### config.mk
export PLATFORM = asap7
export DESIGN_NAME = gcn_aggregation_scheduler
export DESIGN_NICKNAME = d
export VERILOG_FILES = /design/src/rtl/gcn_aggregation_scheduler.sv
export SDC_FILE = /design/constraint.sdc
export NUM_CORES = 1
export LEC_CHECK = 0
export BUFFER_PORTS_ARGS = -buffer_cell BUFx4_ASAP7_75t_R
export CORE_MARGIN = 1
export CORE_UTILIZATION = 53
export CORNER = TC
export CTS_CLUSTER_SIZE = 24
export DETAILED_ROUTE_END_ITERATION = 10
export GPL_TIMING_DRIVEN = 0
export MAX_ROUTING_LAYER = M5
export PLACE_DENSITY = 0.86
export SLEW_MARGIN = 5
export SYNTH_ARGS = -nofsm -noshare
export SYNTH_HDL_FRONTEND = slang
export SYNTH_SLANG_ARGS = --single-unit
### constraint.sdc
# times in ps, capacitances in fF
create_clock -name clk -period 290 [get_ports clk]
set_clock_uncertainty 15 [all_clocks]
set_input_delay 14.5 -clock clk [delete_from_list [all_inputs] [get_ports clk]]
set_output_delay 14.5 -clock clk [all_outputs]
set_load 0.5 [all_outputs]
### src/rtl/gcn_aggregation_scheduler.sv
// ============================================================================
//  Module   : gcn_aggregation_scheduler
//  Brief    : Sequences GCN neighbour aggregation. Consumes an adjacency edge
//             stream, reads the source row from the transformed-feature
//             memory, pulses an accumulate into the destination row, then
//             streams every accumulated row out.
//  Revision : 1.0 - initial release
// ============================================================================
`default_nettype none

module gcn_aggregation_scheduler #(
    parameter int FEATURE_ROWS   = 6,
    parameter int FEATURE_WIDTH  = $clog2(FEATURE_ROWS),
    parameter int EDGE_CNT_WIDTH = 8
) (
    input  logic                      clk,
    input  logic                      rst_n,
    input  logic                      start,
    input  logic                      edge_valid,
    output logic                      edge_ready,
    input  logic [FEATURE_WIDTH-1:0]  edge_src,
    input  logic [FEATURE_WIDTH-1:0]  edge_dst,
    input  logic                      edge_last,
    output logic [FEATURE_WIDTH-1:0]  fm_rd_row,
    output logic                      acc_en,
    output logic [FEATURE_WIDTH-1:0]  acc_write_row,
    output logic [FEATURE_WIDTH-1:0]  acc_read_row,
    output logic                      out_valid,
    input  logic                      out_ready,
    output logic [FEATURE_WIDTH-1:0]  out_row,
    output logic                      busy,
    output logic                      done,
    output logic                      err,
    output logic [EDGE_CNT_WIDTH-1:0] edge_count
);

    localparam logic [FEATURE_WIDTH:0]   c_ROWS     = (FEATURE_WIDTH+1)'(FEATURE_ROWS);
    localparam logic [FEATURE_WIDTH-1:0] c_LAST_ROW = FEATURE_WIDTH'(FEATURE_ROWS - 1);

    typedef enum logic [2:0] {
        IDLE      = 3'd0,
        EDGE_WAIT = 3'd1,
        FETCH     = 3'd2,
        ACCUM     = 3'd3,
        DRAIN     = 3'd4,
        DONE      = 3'd5
    } state_t;

    state_t                      r_state;
    state_t                      w_next;
    logic [FEATURE_WIDTH-1:0]    r_src;
    logic [FEATURE_WIDTH-1:0]    r_dst;
    logic                        r_last;
    logic [FEATURE_WIDTH-1:0]    r_row;
    logic                        r_err;
    logic [EDGE_CNT_WIDTH-1:0]   r_edge_count;

    logic w_edge_hs;
    logic w_edge_ok;
    logic w_out_hs;
    logic w_last_row;

    // Both indices must address a real node, else the edge is dropped.
    assign w_edge_ok  = ({1'b0, edge_src} < c_ROWS) && ({1'b0, edge_dst} < c_ROWS);
    assign w_edge_hs  = (r_state == EDGE_WAIT) && edge_valid;
    assign w_out_hs   = (r_state == DRAIN) && out_ready;
    assign w_last_row = (r_row == c_LAST_ROW);

    assign edge_ready    = (r_state == EDGE_WAIT);
    assign acc_en        = (r_state == ACCUM);
    assign out_valid     = (r_state == DRAIN);
    assign done          = (r_state == DONE);
    assign busy          = (r_state != IDLE);
    assign fm_rd_row     = r_src;
    assign acc_write_row = r_dst;
    assign acc_read_row  = r_row;
    assign out_row       = r_row;
    assign err           = r_err;
    assign edge_count    = r_edge_count;

    // State register.
    always_ff @(posedge clk or negedge rst_n) begin
        if (!rst_n) begin
            r_state <= IDLE;
        end else begin
            r_state <= w_next;
        end
    end

    // Next-state decode; each accepted edge walks FETCH then ACCUM so its
    // accumulate retires before the next edge can be accepted.
    always_comb begin
        w_next = r_state;
        case (r_state)
            IDLE:      if (start) w_next = EDGE_WAIT;
            EDGE_WAIT: begin
                if (w_edge_hs) begin
                    if (w_edge_ok)      w_next = FETCH;
                    else if (edge_last) w_next = DRAIN;
                end
            end
            FETCH:     w_next = ACCUM;
            ACCUM:     w_next = r_last ? DRAIN : EDGE_WAIT;
            DRAIN:     if (w_out_hs && w_last_row) w_next = DONE;
            DONE:      w_next = IDLE;
            default:   w_next = IDLE;
        endcase
    end

    // Edge capture, error/edge counting and drain row counter.
    always_ff @(posedge clk or negedge rst_n) begin
        if (!rst_n) begin
            r_src        <= '0;
            r_dst        <= '0;
            r_last       <= 1'b0;
            r_row        <= '0;
            r_err        <= 1'b0;
            r_edge_count <= '0;
        end else begin
            if ((r_state == IDLE) && start) begin
                r_edge_count <= '0;
                r_err        <= 1'b0;
                r_row        <= '0;
            end
            if (w_edge_hs) begin
                if (w_edge_ok) begin
                    r_src  <= edge_src;
                    r_dst  <= edge_dst;
                    r_last <= edge_last;
                end else begin
                    r_err  <= 1'b1;
                end
            end
            if ((r_state == ACCUM) && (r_edge_count != {EDGE_CNT_WIDTH{1'b1}})) begin
                r_edge_count <= r_edge_count + 1'b1;
            end
            // Counter returns to zero on the final handshake, so every
            // DRAIN entry starts at row 0.
            if (w_out_hs) begin
                r_row <= w_last_row ? '0 : r_row + 1'b1;
            end
        end
    end

endmodule

`default_nettype wire

# Word level (Yosys, flattened, before mapping)
# Cells that the tools add are included.
# word_totals
reg_bits	22
latchBits	0
ram_bits	0
romBits	0
input_bits	12
elab_cells	49
mem_count	0
# op_classes
n_addsub	2
n_mul	0
div	0
magnitude_cmp	2
eq_ne	11
shifts	0
muxes	15
bitwise_logic	0
reduce_logical	12
# op_table
op	count
3-bit 2-to-1 mux	9
8-bit 2-to-1 mux	2
3-bit case mux with 5 select lines	1
3-bit == test (second input constant)	3
8-bit by 1-bit adder with 8-bit output (second input constant)	1
8-bit != test (second input constant)	1
3-bit by 2-bit == test with 1-bit output (second input constant)	2
1-bit logical AND	6
3-bit < comparator (second input constant)	2
2-bit by 1-bit != test with 1-bit output (second input constant)	2
4-bit AND reduction	1
2-bit nonzero test	2
3-bit by 1-bit adder with 3-bit output (second input constant)	1
3-bit by 1-bit == test with 1-bit output (second input constant)	1
3-bit zero test	1
1-bit 2-to-1 mux	3
3-bit by 1-bit != test with 1-bit output (second input constant)	1
3-bit nonzero test	1
2-bit != test (second input constant)	1
2-bit AND reduction	1

# Logic depth before layout (Yosys ltp)
# Gate-level depths: netlist of run 1.
# logic_depth
ltp_word	5
mapped_depth	6

# Least setup slack after synthesis of run 1
# OpenSTA, ideal clock, no wires.
# synth_timing
path_kind	register to register
start	register r_edge_count[0] (netlist: edge_count[0])
end	register r_edge_count[5] (netlist: edge_count[5])
setup_ps	28.2
arrival_time_ps	219.3
setup_slack_ps	27.6
path_stages_with_launch	6
n_path_buf	1
period_less_slack_ps	262.4
cell_sequence	DFFASRHQNx1 -> OR4x1 -> OA211x2 -> BUFx6f -> OR2x2 -> AOI22x1
# synth_via
elab_chain_len	3
# synth_lines
item	line_no	source
from (decl)	56	logic [EDGE_CNT_WIDTH-1:0] r_edge_count;
from (signal assigned)	135	r_edge_count <= r_edge_count + 1'b1;
parallel branches: the longest is 3 deep, another holds 8-bit by 1-bit adder with 8-bit output	--	
# Parallel ways; which one is timed is not known.
# A chain may end at the register's enable or synchronous reset.

# Worst setup path in the final report of run 1
# layout_timing
start	register r_edge_count[0] (netlist: edge_count[0])
end	register r_edge_count[1] (netlist: edge_count[1])
# The elaborated chain is that of the path after synthesis.

==> flow_summary_export.csv, run 1 <==
group,metric,value,unit
detailed_routing,drtPass1Iterations,2,
critical_path,cp-start-kind,"flop",
global_route,gr-usage-m3,0.1862,
placement,portBuffers,37,
clock_network,clk_latency,51,ps
global_route,grt_pass1_wl,653,µm
detailed_routing,drtIter0Drc,19,
logic_synthesis,ys_async_sr_fraction,1.000,
sta,finalCriticalPeriod,283.5,ps
floorplan,initial_utilization,0.5514,
sta,setup_slack,6.524,ps
pwr,leakage,21.08,nW
clock_network,clk_pin_slew,42,ps
global_route,grt_max_degree,23,
critical_path,worstSetupPathType,"reg2reg",
logic_synthesis,mappedNetlistArea,18.07,µm²
logic_synthesis,yosys-top-cells-count,"INVx1 (26), DFFASRHQNx1 (22), NAND2x1 (11), AO21x1 (8), OA21x2 (8)",
final_layout,final_area,25.88,µm²
critical_path,reg2reg_slack,7,ps
logic_synthesis,yosys_warnings,1,
floorplan,coreArea,32.76,µm²
detailed_routing,wl_per_cell,1.473,µm
placement,hpwl,300.2,µm
logic_synthesis,ys_top_cells_by_area,"DFFASRHQNx1 (46%), INVx1 (6.3%), NAND2x1 (5.3%)",
final_layout,nNetsFinal,231,
clock_network,cts.root.buffer_cell,"BUFx2",
detailed_routing,ant_nets,0,
final_layout,seq_area,8.340,µm²
run_status,status,"finished, final reports clean",
logic_synthesis,yosysTopAreaCell,"DFFASRHQNx1",
job,drv_cap,0,
floorplan,dieArea,61.43,µm²
final_layout,drive_gt1_frac,0.4312,
final_layout,diodes,0,
sta,setup_viol,0,
sta,tns,0,ps
clock_network,cts_tree,"done",
detailed_routing,via_per_inst,5.977,
global_route,grtUsageTotal,0.1086,
critical_path,required,307,ps
sta,hold_ws,5.922,ps
logic_synthesis,ys_seq_area_frac,0.4617,
logic_synthesis,synth_seq_cells,22,
critical_path,cp.arrival,301,ps
placement,post_dp_cell_area,23.98,µm²
floorplan,pin_count,38,
sta,tightest_slew,97.59,ps
hold_path,hp-class,"in2reg",
logic_synthesis,synth-main-ff-cell,"DFFASRHQNx1",
global_route,grt_pass1_vias,1550,
clock_network,clock_sinks,22,
floorplan,num_rows,21,
sta,timing.fmax,3528,MHz
critical_path,r2r-end,"edge_count[1]",
detailed_routing,wirelength,383,µm
final_layout,multi_input_area,7.684,µm²
hold_path,hold_depth,4,
logic_synthesis,syn_area_per_cell,0.1348,µm²
logic_synthesis,synth.most_common_cell,"INVx1",
detailed_routing,drc_errors,0,
final_layout,area_delta_synth_final,43.26,%
pwr,ir_drop,8765,µV
critical_path,cp_max_fo,8,
sta,timing.final.crit_share,0.9775,
clock_network,cts.htree.levels,1,
detailed_routing,vias,1554,
sta,finalHoldViolCount,0,
sta,rsz0062_at_grt,"false",
critical_path,r2r-start,"edge_count[0]",
placement,gp_congestion,0.5945,
hold_path,hold_end,"r_last",
logic_synthesis,ys_types,31,
global_route,grt_overflow,0,
global_route,grt_use_m2,0.1621,
pwr,powerDensity,15650,mW/mm²
floorplan,die_x,7.838,µm
logic_synthesis,yosysTopAreaCellShare,0.4617,
clock_network,cts_max_path_buffers,2,
clock_network,numCtsBuffers,3,
placement,place_ws,16.36,ps
sta,slew_violations,0,
final_layout,n_fill_cell,165,
logic_synthesis,syn_inst,134,
critical_path,endpoint_kind,"flop",
sta,max-slew-margin-rel,0.6950,
global_route,grtUsagem4,0.02222,
global_route,grt_busiest_layer,"M3",
floorplan,fp.dieH,7.838,µm
critical_path,worstRegToRegCells,5,
hold_path,hp-start,"edge_last",
clock_network,post-cts-setup-buffer-count,0,
## metrics by stage
stage | instances | power [mW] | util
after global routing | 260 | 0.4214 | 0.7899
after detailed placement | 234 | 0.3602 | 0.7321
after global placement | 234 | 0.3556 | 0.7321
after floorplan | 155 | 0.2850 | -
after CTS | 260 | 0.4062 | 0.7899
final | 260 | 0.4049 | 0.7899
## logic make-up after synthesis
logic type	share of synthesized area
buf+inv	0.1106
compound gates	0.2098
simple gates	0.2155
flops	0.4617
other cells	0.002421
## state kept, by name, indices dropped and copies added, names as in the netlist
signal	count
acc_read_row	3
r_state	3
fm_rd_row	3
err	1
edge_count	8
r_last	1
acc_write_row	3
## worst max-delay path by stage
stage / startpoint / end / slack [ps] / cells past startpoint
2_1_floorplan: edge_count[0] / edge_count[5] / 28 / 5
3_3_place_gp: edge_count[0] / edge_count[5] / 20 / 5
3_5_place_dp: edge_count[0] / edge_count[5] / 16 / 5
4_1_cts: edge_count[0] / edge_count[1] / 8 / 5
5_1_grt: edge_count[0] / edge_count[1] / 0.7 / 5
6_report: edge_count[0] / edge_count[1] / 7 / 5
## report_power, final
group          switching, mW  total, mW  internal, mW
logic                  0.102      0.231         0.129
clock network         0.0287     0.0409        0.0122
registers             0.0211      0.133         0.112
total                  0.151      0.405         0.253
## per-layer routing
metal	wire length, µm	part of all wire
M2	124	0.32
M3	203	0.53
M4	34	0.089
M5	20	0.052
M6	0	0
M7	0	0
## area by class of cell
class	count	share of cell area
tap	42	0.04732
multi-input combinational	75	0.2969
tie	22	0.03718
inverter	27	0.04620
buffer	9	0.03099
clock inverter	1	0.002817
clock buffer	3	0.008451
sequential	22	0.3223
timing repair buffer	59	0.2079
## cells in the final DEF, fill, tap and decap left out
master,Yosys,layout
AND2x2,4,4
AND3x1,7,7
AND4x1,5,5
AND5x1,1,1
AO21x1,8,8
AO221x1,1,1
AO221x2,1,1
AO22x1,1,1
AO32x1,3,3
AOI211x1,1,1
AOI21x1,1,1
AOI22x1,3,3
BUFx2,5,30
BUFx3,2,2
BUFx4,0,37
BUFx4f,1,1
BUFx6f,1,1
DFFASRHQNx1,22,22
INVx1,26,26
INVx2,1,1
INVx3,0,1
NAND2x1,11,11
NOR2x1,4,4
OA211x2,3,3
OA21x2,8,8
OAI21x1,1,1
OAI22x1,2,2
OR2x2,3,3
OR3x1,2,2
OR4x1,2,2
OR4x2,2,2
OR5x1,1,1
TIEHIx1,1,22
## what timing repair did
item / 4_1_cts / 5_1_grt
hold buffers: 22 / 0
endpoints found under the hold margin: 33 / 0
resized for setup: 0 / 0
## critical path, cell delays in order (launching register included)
cell         delay, ps
DFFASRHQNx1         82
OR4x1               58
OA211x2             39
BUFx6f              22
NOR2x1              15
AO221x2             33
Power figures use the tool's default switching activity.
==> inputs of run 2 (changes only) <==
--- a/config.mk
+++ b/config.mk
@@ -6,14 +6,16 @@
 export NUM_CORES = 1
 export LEC_CHECK = 0
 export BUFFER_PORTS_ARGS = -buffer_cell BUFx4_ASAP7_75t_R
+export CELL_PAD_IN_SITES_DETAIL_PLACEMENT = 0
+export CELL_PAD_IN_SITES_GLOBAL_PLACEMENT = 2
 export CORE_MARGIN = 1
-export CORE_UTILIZATION = 53
+export CORE_UTILIZATION = 33
 export CORNER = TC
 export CTS_CLUSTER_SIZE = 24
 export DETAILED_ROUTE_END_ITERATION = 10
 export GPL_TIMING_DRIVEN = 0
 export MAX_ROUTING_LAYER = M5
-export PLACE_DENSITY = 0.86
+export PLACE_DENSITY_LB_ADDON = 0.3
 export SLEW_MARGIN = 5
 export SYNTH_ARGS = -nofsm -noshare
 export SYNTH_HDL_FRONTEND = slang
==> flow_summary_export.csv, run 2 (synthesis results as in run 1) <==
group,metric,value,unit
sta,slew_violations,0,
sta,rsz0062_at_grt,"false",
pwr,finalPower,0.3993,mW
clock_network,numCtsBuffers,3,
clock_network,cts.htree.levels,1,
final_layout,final_common_cell,"BUFx4",
hold_path,hp-class,"in2reg",
floorplan,initial_utilization,0.3374,
floorplan,fp.dieH,9.398,µm
final_layout,largest_reg_flops,8,
detailed_routing,drc_errors,0,
global_route,grt_pass1_wl,680,µm
floorplan,coreArea,53.54,µm²
detailed_routing,vias,1498,
critical_path,endpoint_kind,"output pin",
critical_path,cp_max_fo,8,
detailed_routing,wirelength,397,µm
final_layout,drive_gt1_frac,0.4259,
sta,setup_viol,0,
floorplan,num_rows,27,
detailed_routing,wl_per_cell,1.470,µm
clock_network,clock_sinks,22,
global_route,grtUsageTotal,0.07634,
final_layout,final_cell_mix,"BUFx4 (37), BUFx2 (29), INVx1 (26)",
final_layout,area_delta_synth_final,44.39,%
hold_path,hold_depth,4,
clock_network,clk_latency,48,ps
floorplan,pin_count,38,
final_layout,multi_input_area,7.684,µm²
placement,hpwl,306.6,µm
final_layout,diodes,0,
floorplan,die_x,9.398,µm
critical_path,required,261,ps
global_route,grt_pass1_vias,1553,
detailed_routing,drtPass1Iterations,2,
final_layout,nNetsFinal,230,
final_layout,n_fill_cell,281,
clock_network,cts_max_path_buffers,2,
detailed_routing,ant_nets,0,
sta,max-slew-margin-rel,0.6877,
sta,tightest_slew,99.94,ps
critical_path,cp.arrival,249,ps
clock_network,cts_tree,"done",
sta,tns,0,ps
placement,gp_congestion,0.5588,
detailed_routing,drtIter0Drc,15,
job,drv_cap,0,
sta,finalCriticalPeriod,278.9,ps
pwr,leakage,20.92,nW
placement,portBuffers,37,
sta,timing.final.crit_share,0.9617,
global_route,grt_overflow,0,
critical_path,worstRegToRegCells,5,
detailed_routing,via_per_inst,5.548,
critical_path,cp-start-kind,"flop",
critical_path,worstSetupPathType,"reg2out",
clock_network,cts_resized,0,
run_status,status,"finished, final reports clean",
clock_network,clk_pin_slew,36,ps
floorplan,dieArea,88.32,µm²
pwr,ir_drop,2387,µV
global_route,grt_max_degree,23,
sta,timing.fmax,3585,MHz
clock_network,cts.root.buffer_cell,"BUFx2",
sta,finalHoldViolCount,0,
pwr,powerDensity,15310,mW/mm²
final_layout,seq_area,8.340,µm²
## run 2: what timing repair did
| item | in CTS | in global routing |
|---|---|---|
| hold buffers | 21 | 0 |
| endpoints found under the hold margin | 33 | 0 |
| setup buffers | 0 | 0 |
## run 2: layout make-up
type / count / area share
flip-flops and latches: 22 / 0.3197
multi-input cells: 75 / 0.2946
repair buffers: 58 / 0.2035
well taps: 54 / 0.06037
inverters: 27 / 0.04584
tie cells: 22 / 0.03689
plain buffers: 9 / 0.03074
clock buffers: 3 / 0.008385
## run 2: critical path: stages (launching register included)
cell,delay (ps)
DFFASRHQNx1,60
BUFx3,27
NOR2x1,19
NAND2x1,35
INVx2,27
BUFx4,33
## run 2: path summary, 6_finish.rpt
path | startpoint | endpoint | slack [ps]
worst max-delay path | r_state[1] | acc_en | 11
worst min-delay path | edge_src[0] | fm_rd_row[0] | 10
worst max register to register | edge_count[0] | edge_count[1] | 13
worst min register to register | edge_count[5] | edge_count[5] | 44
max in group asynchronous | rst_n | err | 221
min in group asynchronous | rst_n | fm_rd_row[0] | 12
## run 2: where the power goes
part,switching (mW),internal [mW]
Sequential,0.0209,0.112
Clock,0.0265,0.0109
Combinational,0.101,0.128
## run 2: metrics by stage
step / hold slack (ps) / util / std cells / cell area (µm²) / worst slack (ps)
global route: 7.431 / 0.4872 / 270 / 26.08 / 2.466
CTS: 6.677 / 0.4872 / 270 / 26.08 / 8.994
detailed placement: 12.01 / 0.4545 / 246 / 24.33 / 16.17
floorplan: -21.66 / - / 155 / 18.98 / 27.57
global placement: 11.71 / 0.4545 / 246 / 24.33 / 18.98
finish: 9.737 / 0.4872 / 270 / 26.08 / 11.10
## run 2: routing by layer
layer  wire length (µm)  track usage  up-vias  share of wire
M7                    0            -        -              0
M6                    0            -        0              0
M5                   20      0.02629        0          0.050
M4                   24      0.01630       25          0.060
M3                  195       0.1212       65           0.49
M2                  157       0.1217      815           0.40
M1                    -            -      593              -
==> inputs of run 3 (changes only) <==
--- a/config.mk
+++ b/config.mk
@@ -15,7 +15,7 @@
 export DETAILED_ROUTE_END_ITERATION = 10
 export GPL_TIMING_DRIVEN = 0
 export MAX_ROUTING_LAYER = M5
-export PLACE_DENSITY_LB_ADDON = 0.3
+export PLACE_DENSITY_LB_ADDON = 0.2
 export SLEW_MARGIN = 5
 export SYNTH_ARGS = -nofsm -noshare
 export SYNTH_HDL_FRONTEND = slang
==> flow_summary_export.csv, run 3 (synthesis results as in run 1) <==
group,metric,value,unit
run_status,status,"finished, final reports clean",
clock_network,cts_max_path_buffers,2,
pwr,leakage,21.16,nW
hold_path,hp-start,"edge_src[0]",
clock_network,clock_sinks,22,
critical_path,cp-start-kind,"flop",
hold_path,hold_depth,4,
sta,finalHoldViolCount,0,
detailed_routing,drtPass1Iterations,3,
global_route,grtUsageTotal,0.07528,
hold_path,hold_end,"fm_rd_row[0]",
critical_path,worstRegToRegCells,5,
detailed_routing,via_per_inst,5.742,
critical_path,cp.arrival,246,ps
sta,tightest_slew,99.05,ps
sta,timing.fmax,3624,MHz
critical_path,required,261,ps
placement,gp_congestion,0.5662,
critical_path,cp_cell_sequence,"BUFx3, NOR2x1, NAND2x1, INVx2, BUFx4",
global_route,grt_pass1_wl,668,µm
detailed_routing,vias,1556,
detailed_routing,drtIter0Drc,24,
detailed_routing,routed.top_layer,"M5",
clock_network,clk_pin_slew,37,ps
clock_network,cts.root.buffer_cell,"BUFx2",
sta,finalCriticalPeriod,276.0,ps
final_layout,nNetsFinal,230,
final_layout,final_cell_mix,"BUFx4 (37), BUFx2 (29), INVx1 (26)",
floorplan,fp.dieH,9.398,µm
detailed_routing,wirelength,387,µm
clock_network,numCtsBuffers,3,
placement,hpwl,299.6,µm
clock_network,clk_latency,49,ps
floorplan,dieArea,88.32,µm²
final_layout,final_cell_count_no_fill,271,
final_layout,final_common_cell,"BUFx4",
global_route,grt_pass1_vias,1512,
critical_path,r2r-start,"edge_count[0]",
critical_path,r2r-end,"edge_count[5]",
final_layout,diodes,0,
sta,timing.final.crit_share,0.9516,
final_layout,drive_gt1_frac,0.4286,
critical_path,worstSetupPathType,"reg2out",
detailed_routing,routed-wl-m3,187,µm
pwr,ir_drop,2888,µV
floorplan,pin_count,38,
sta,slew_violations,0,
floorplan,initial_utilization,0.3374,
critical_path,cp_slowest_cell,"DFFASRHQNx1",
placement,dp_cells,246,
floorplan,die_x,9.398,µm
detailed_routing,drc_errors,0,
critical_path,endpoint_kind,"output pin",
hold_path,hp-class,"in2reg",
pwr,powerDensity,15650,mW/mm²
clock_network,cts_tree,"done",
sta,tns,0,ps
job,drv_cap,0,
detailed_routing,wl_per_cell,1.428,µm
detailed_routing,wl_m4,27,µm
final_layout,largest_reg_flops,8,
clock_network,cts.htree.levels,1,
critical_path,cp_max_fo,8,
critical_path,reg2reg_slack,16,ps
placement,portBuffers,37,
global_route,grt_overflow,0,
final_layout,area_delta_synth_final,45.36,%
sta,rsz0062_at_grt,"false",
sta,setup_viol,0,
detailed_routing,ant_nets,0,
critical_path,critPathMaxStageDelay,61,ps
detailed_routing,wl_m2,152,µm
sta,max-slew-margin-rel,0.6905,
global_route,grt_max_degree,23,
floorplan,coreArea,53.54,µm²
floorplan,num_rows,27,
[run 3: metal layers]
layer	GRT usage	vias to the layer above
M1	-	594
M2	0.1243	841
M3	0.1162	96
M4	0.01584	25
M5	0.02580	0
M6	-	0
M7	-	-
[run 3: stage by stage]
step | utilization | hold WS [ps] | total power, mW | cell area, µm² | worst slack [ps]
final | 0.4905 | 8.391 | 0.4108 | 26.26 | 14.03
after floorplan | - | -21.66 | 0.2850 | 18.98 | 27.57
after CTS | 0.4905 | 5.834 | 0.4147 | 26.26 | 9.947
after global routing | 0.4905 | 5.591 | 0.4297 | 26.26 | 0.7309
after global placement | 0.4545 | 11.73 | 0.3587 | 24.33 | 18.95
after detailed placement | 0.4545 | 11.43 | 0.3606 | 24.33 | 18.07
[run 3: what timing repair did]
item	CTS	global route
hold buffers	21	0
gates resized for setup	0	0
setup buffers	0	0
hold endpoints to repair	33	0
[run 3: cell type report]
| type | instances | area (µm²) |
|---|---|---|
| Fill cell | 299 | 27.28 |
| Sequential cell | 22 | 8.340 |
| Multi-Input combinational cell | 75 | 7.684 |
| Timing Repair Buffer | 58 | 5.307 |
| Tap cell | 54 | 1.575 |
| Inverter | 27 | 1.196 |
| Tie cell | 22 | 0.9623 |
| Buffer | 9 | 0.8019 |
| Clock buffer | 4 | 0.3937 |
[run 3: how the worst max path moves through the flow]
stage / to / start
after floorplan: edge_count[5] / edge_count[0]
after global placement: edge_count[5] / edge_count[0]
after detailed placement: edge_count[5] / edge_count[0]
after CTS: acc_en / r_state[1]
after global routing: acc_en / r_state[1]
final: acc_en / r_state[1]
[run 3: critical path, delay by kind of cell, from the launching register on]
family / cells / cell delay [ps]
buf+inv: 3 / 84
simple gates: 2 / 52
flops: 1 / 61
[run 3: power by group]
part / switching (mW) / leakage (nW) / internal, mW
clock: 0.0281 / 0.443 / 0.0223
combinational: 0.0999 / 17.2 / 0.128
sequential: 0.0211 / 3.57 / 0.112
total: 0.149 / 21.2 / 0.262
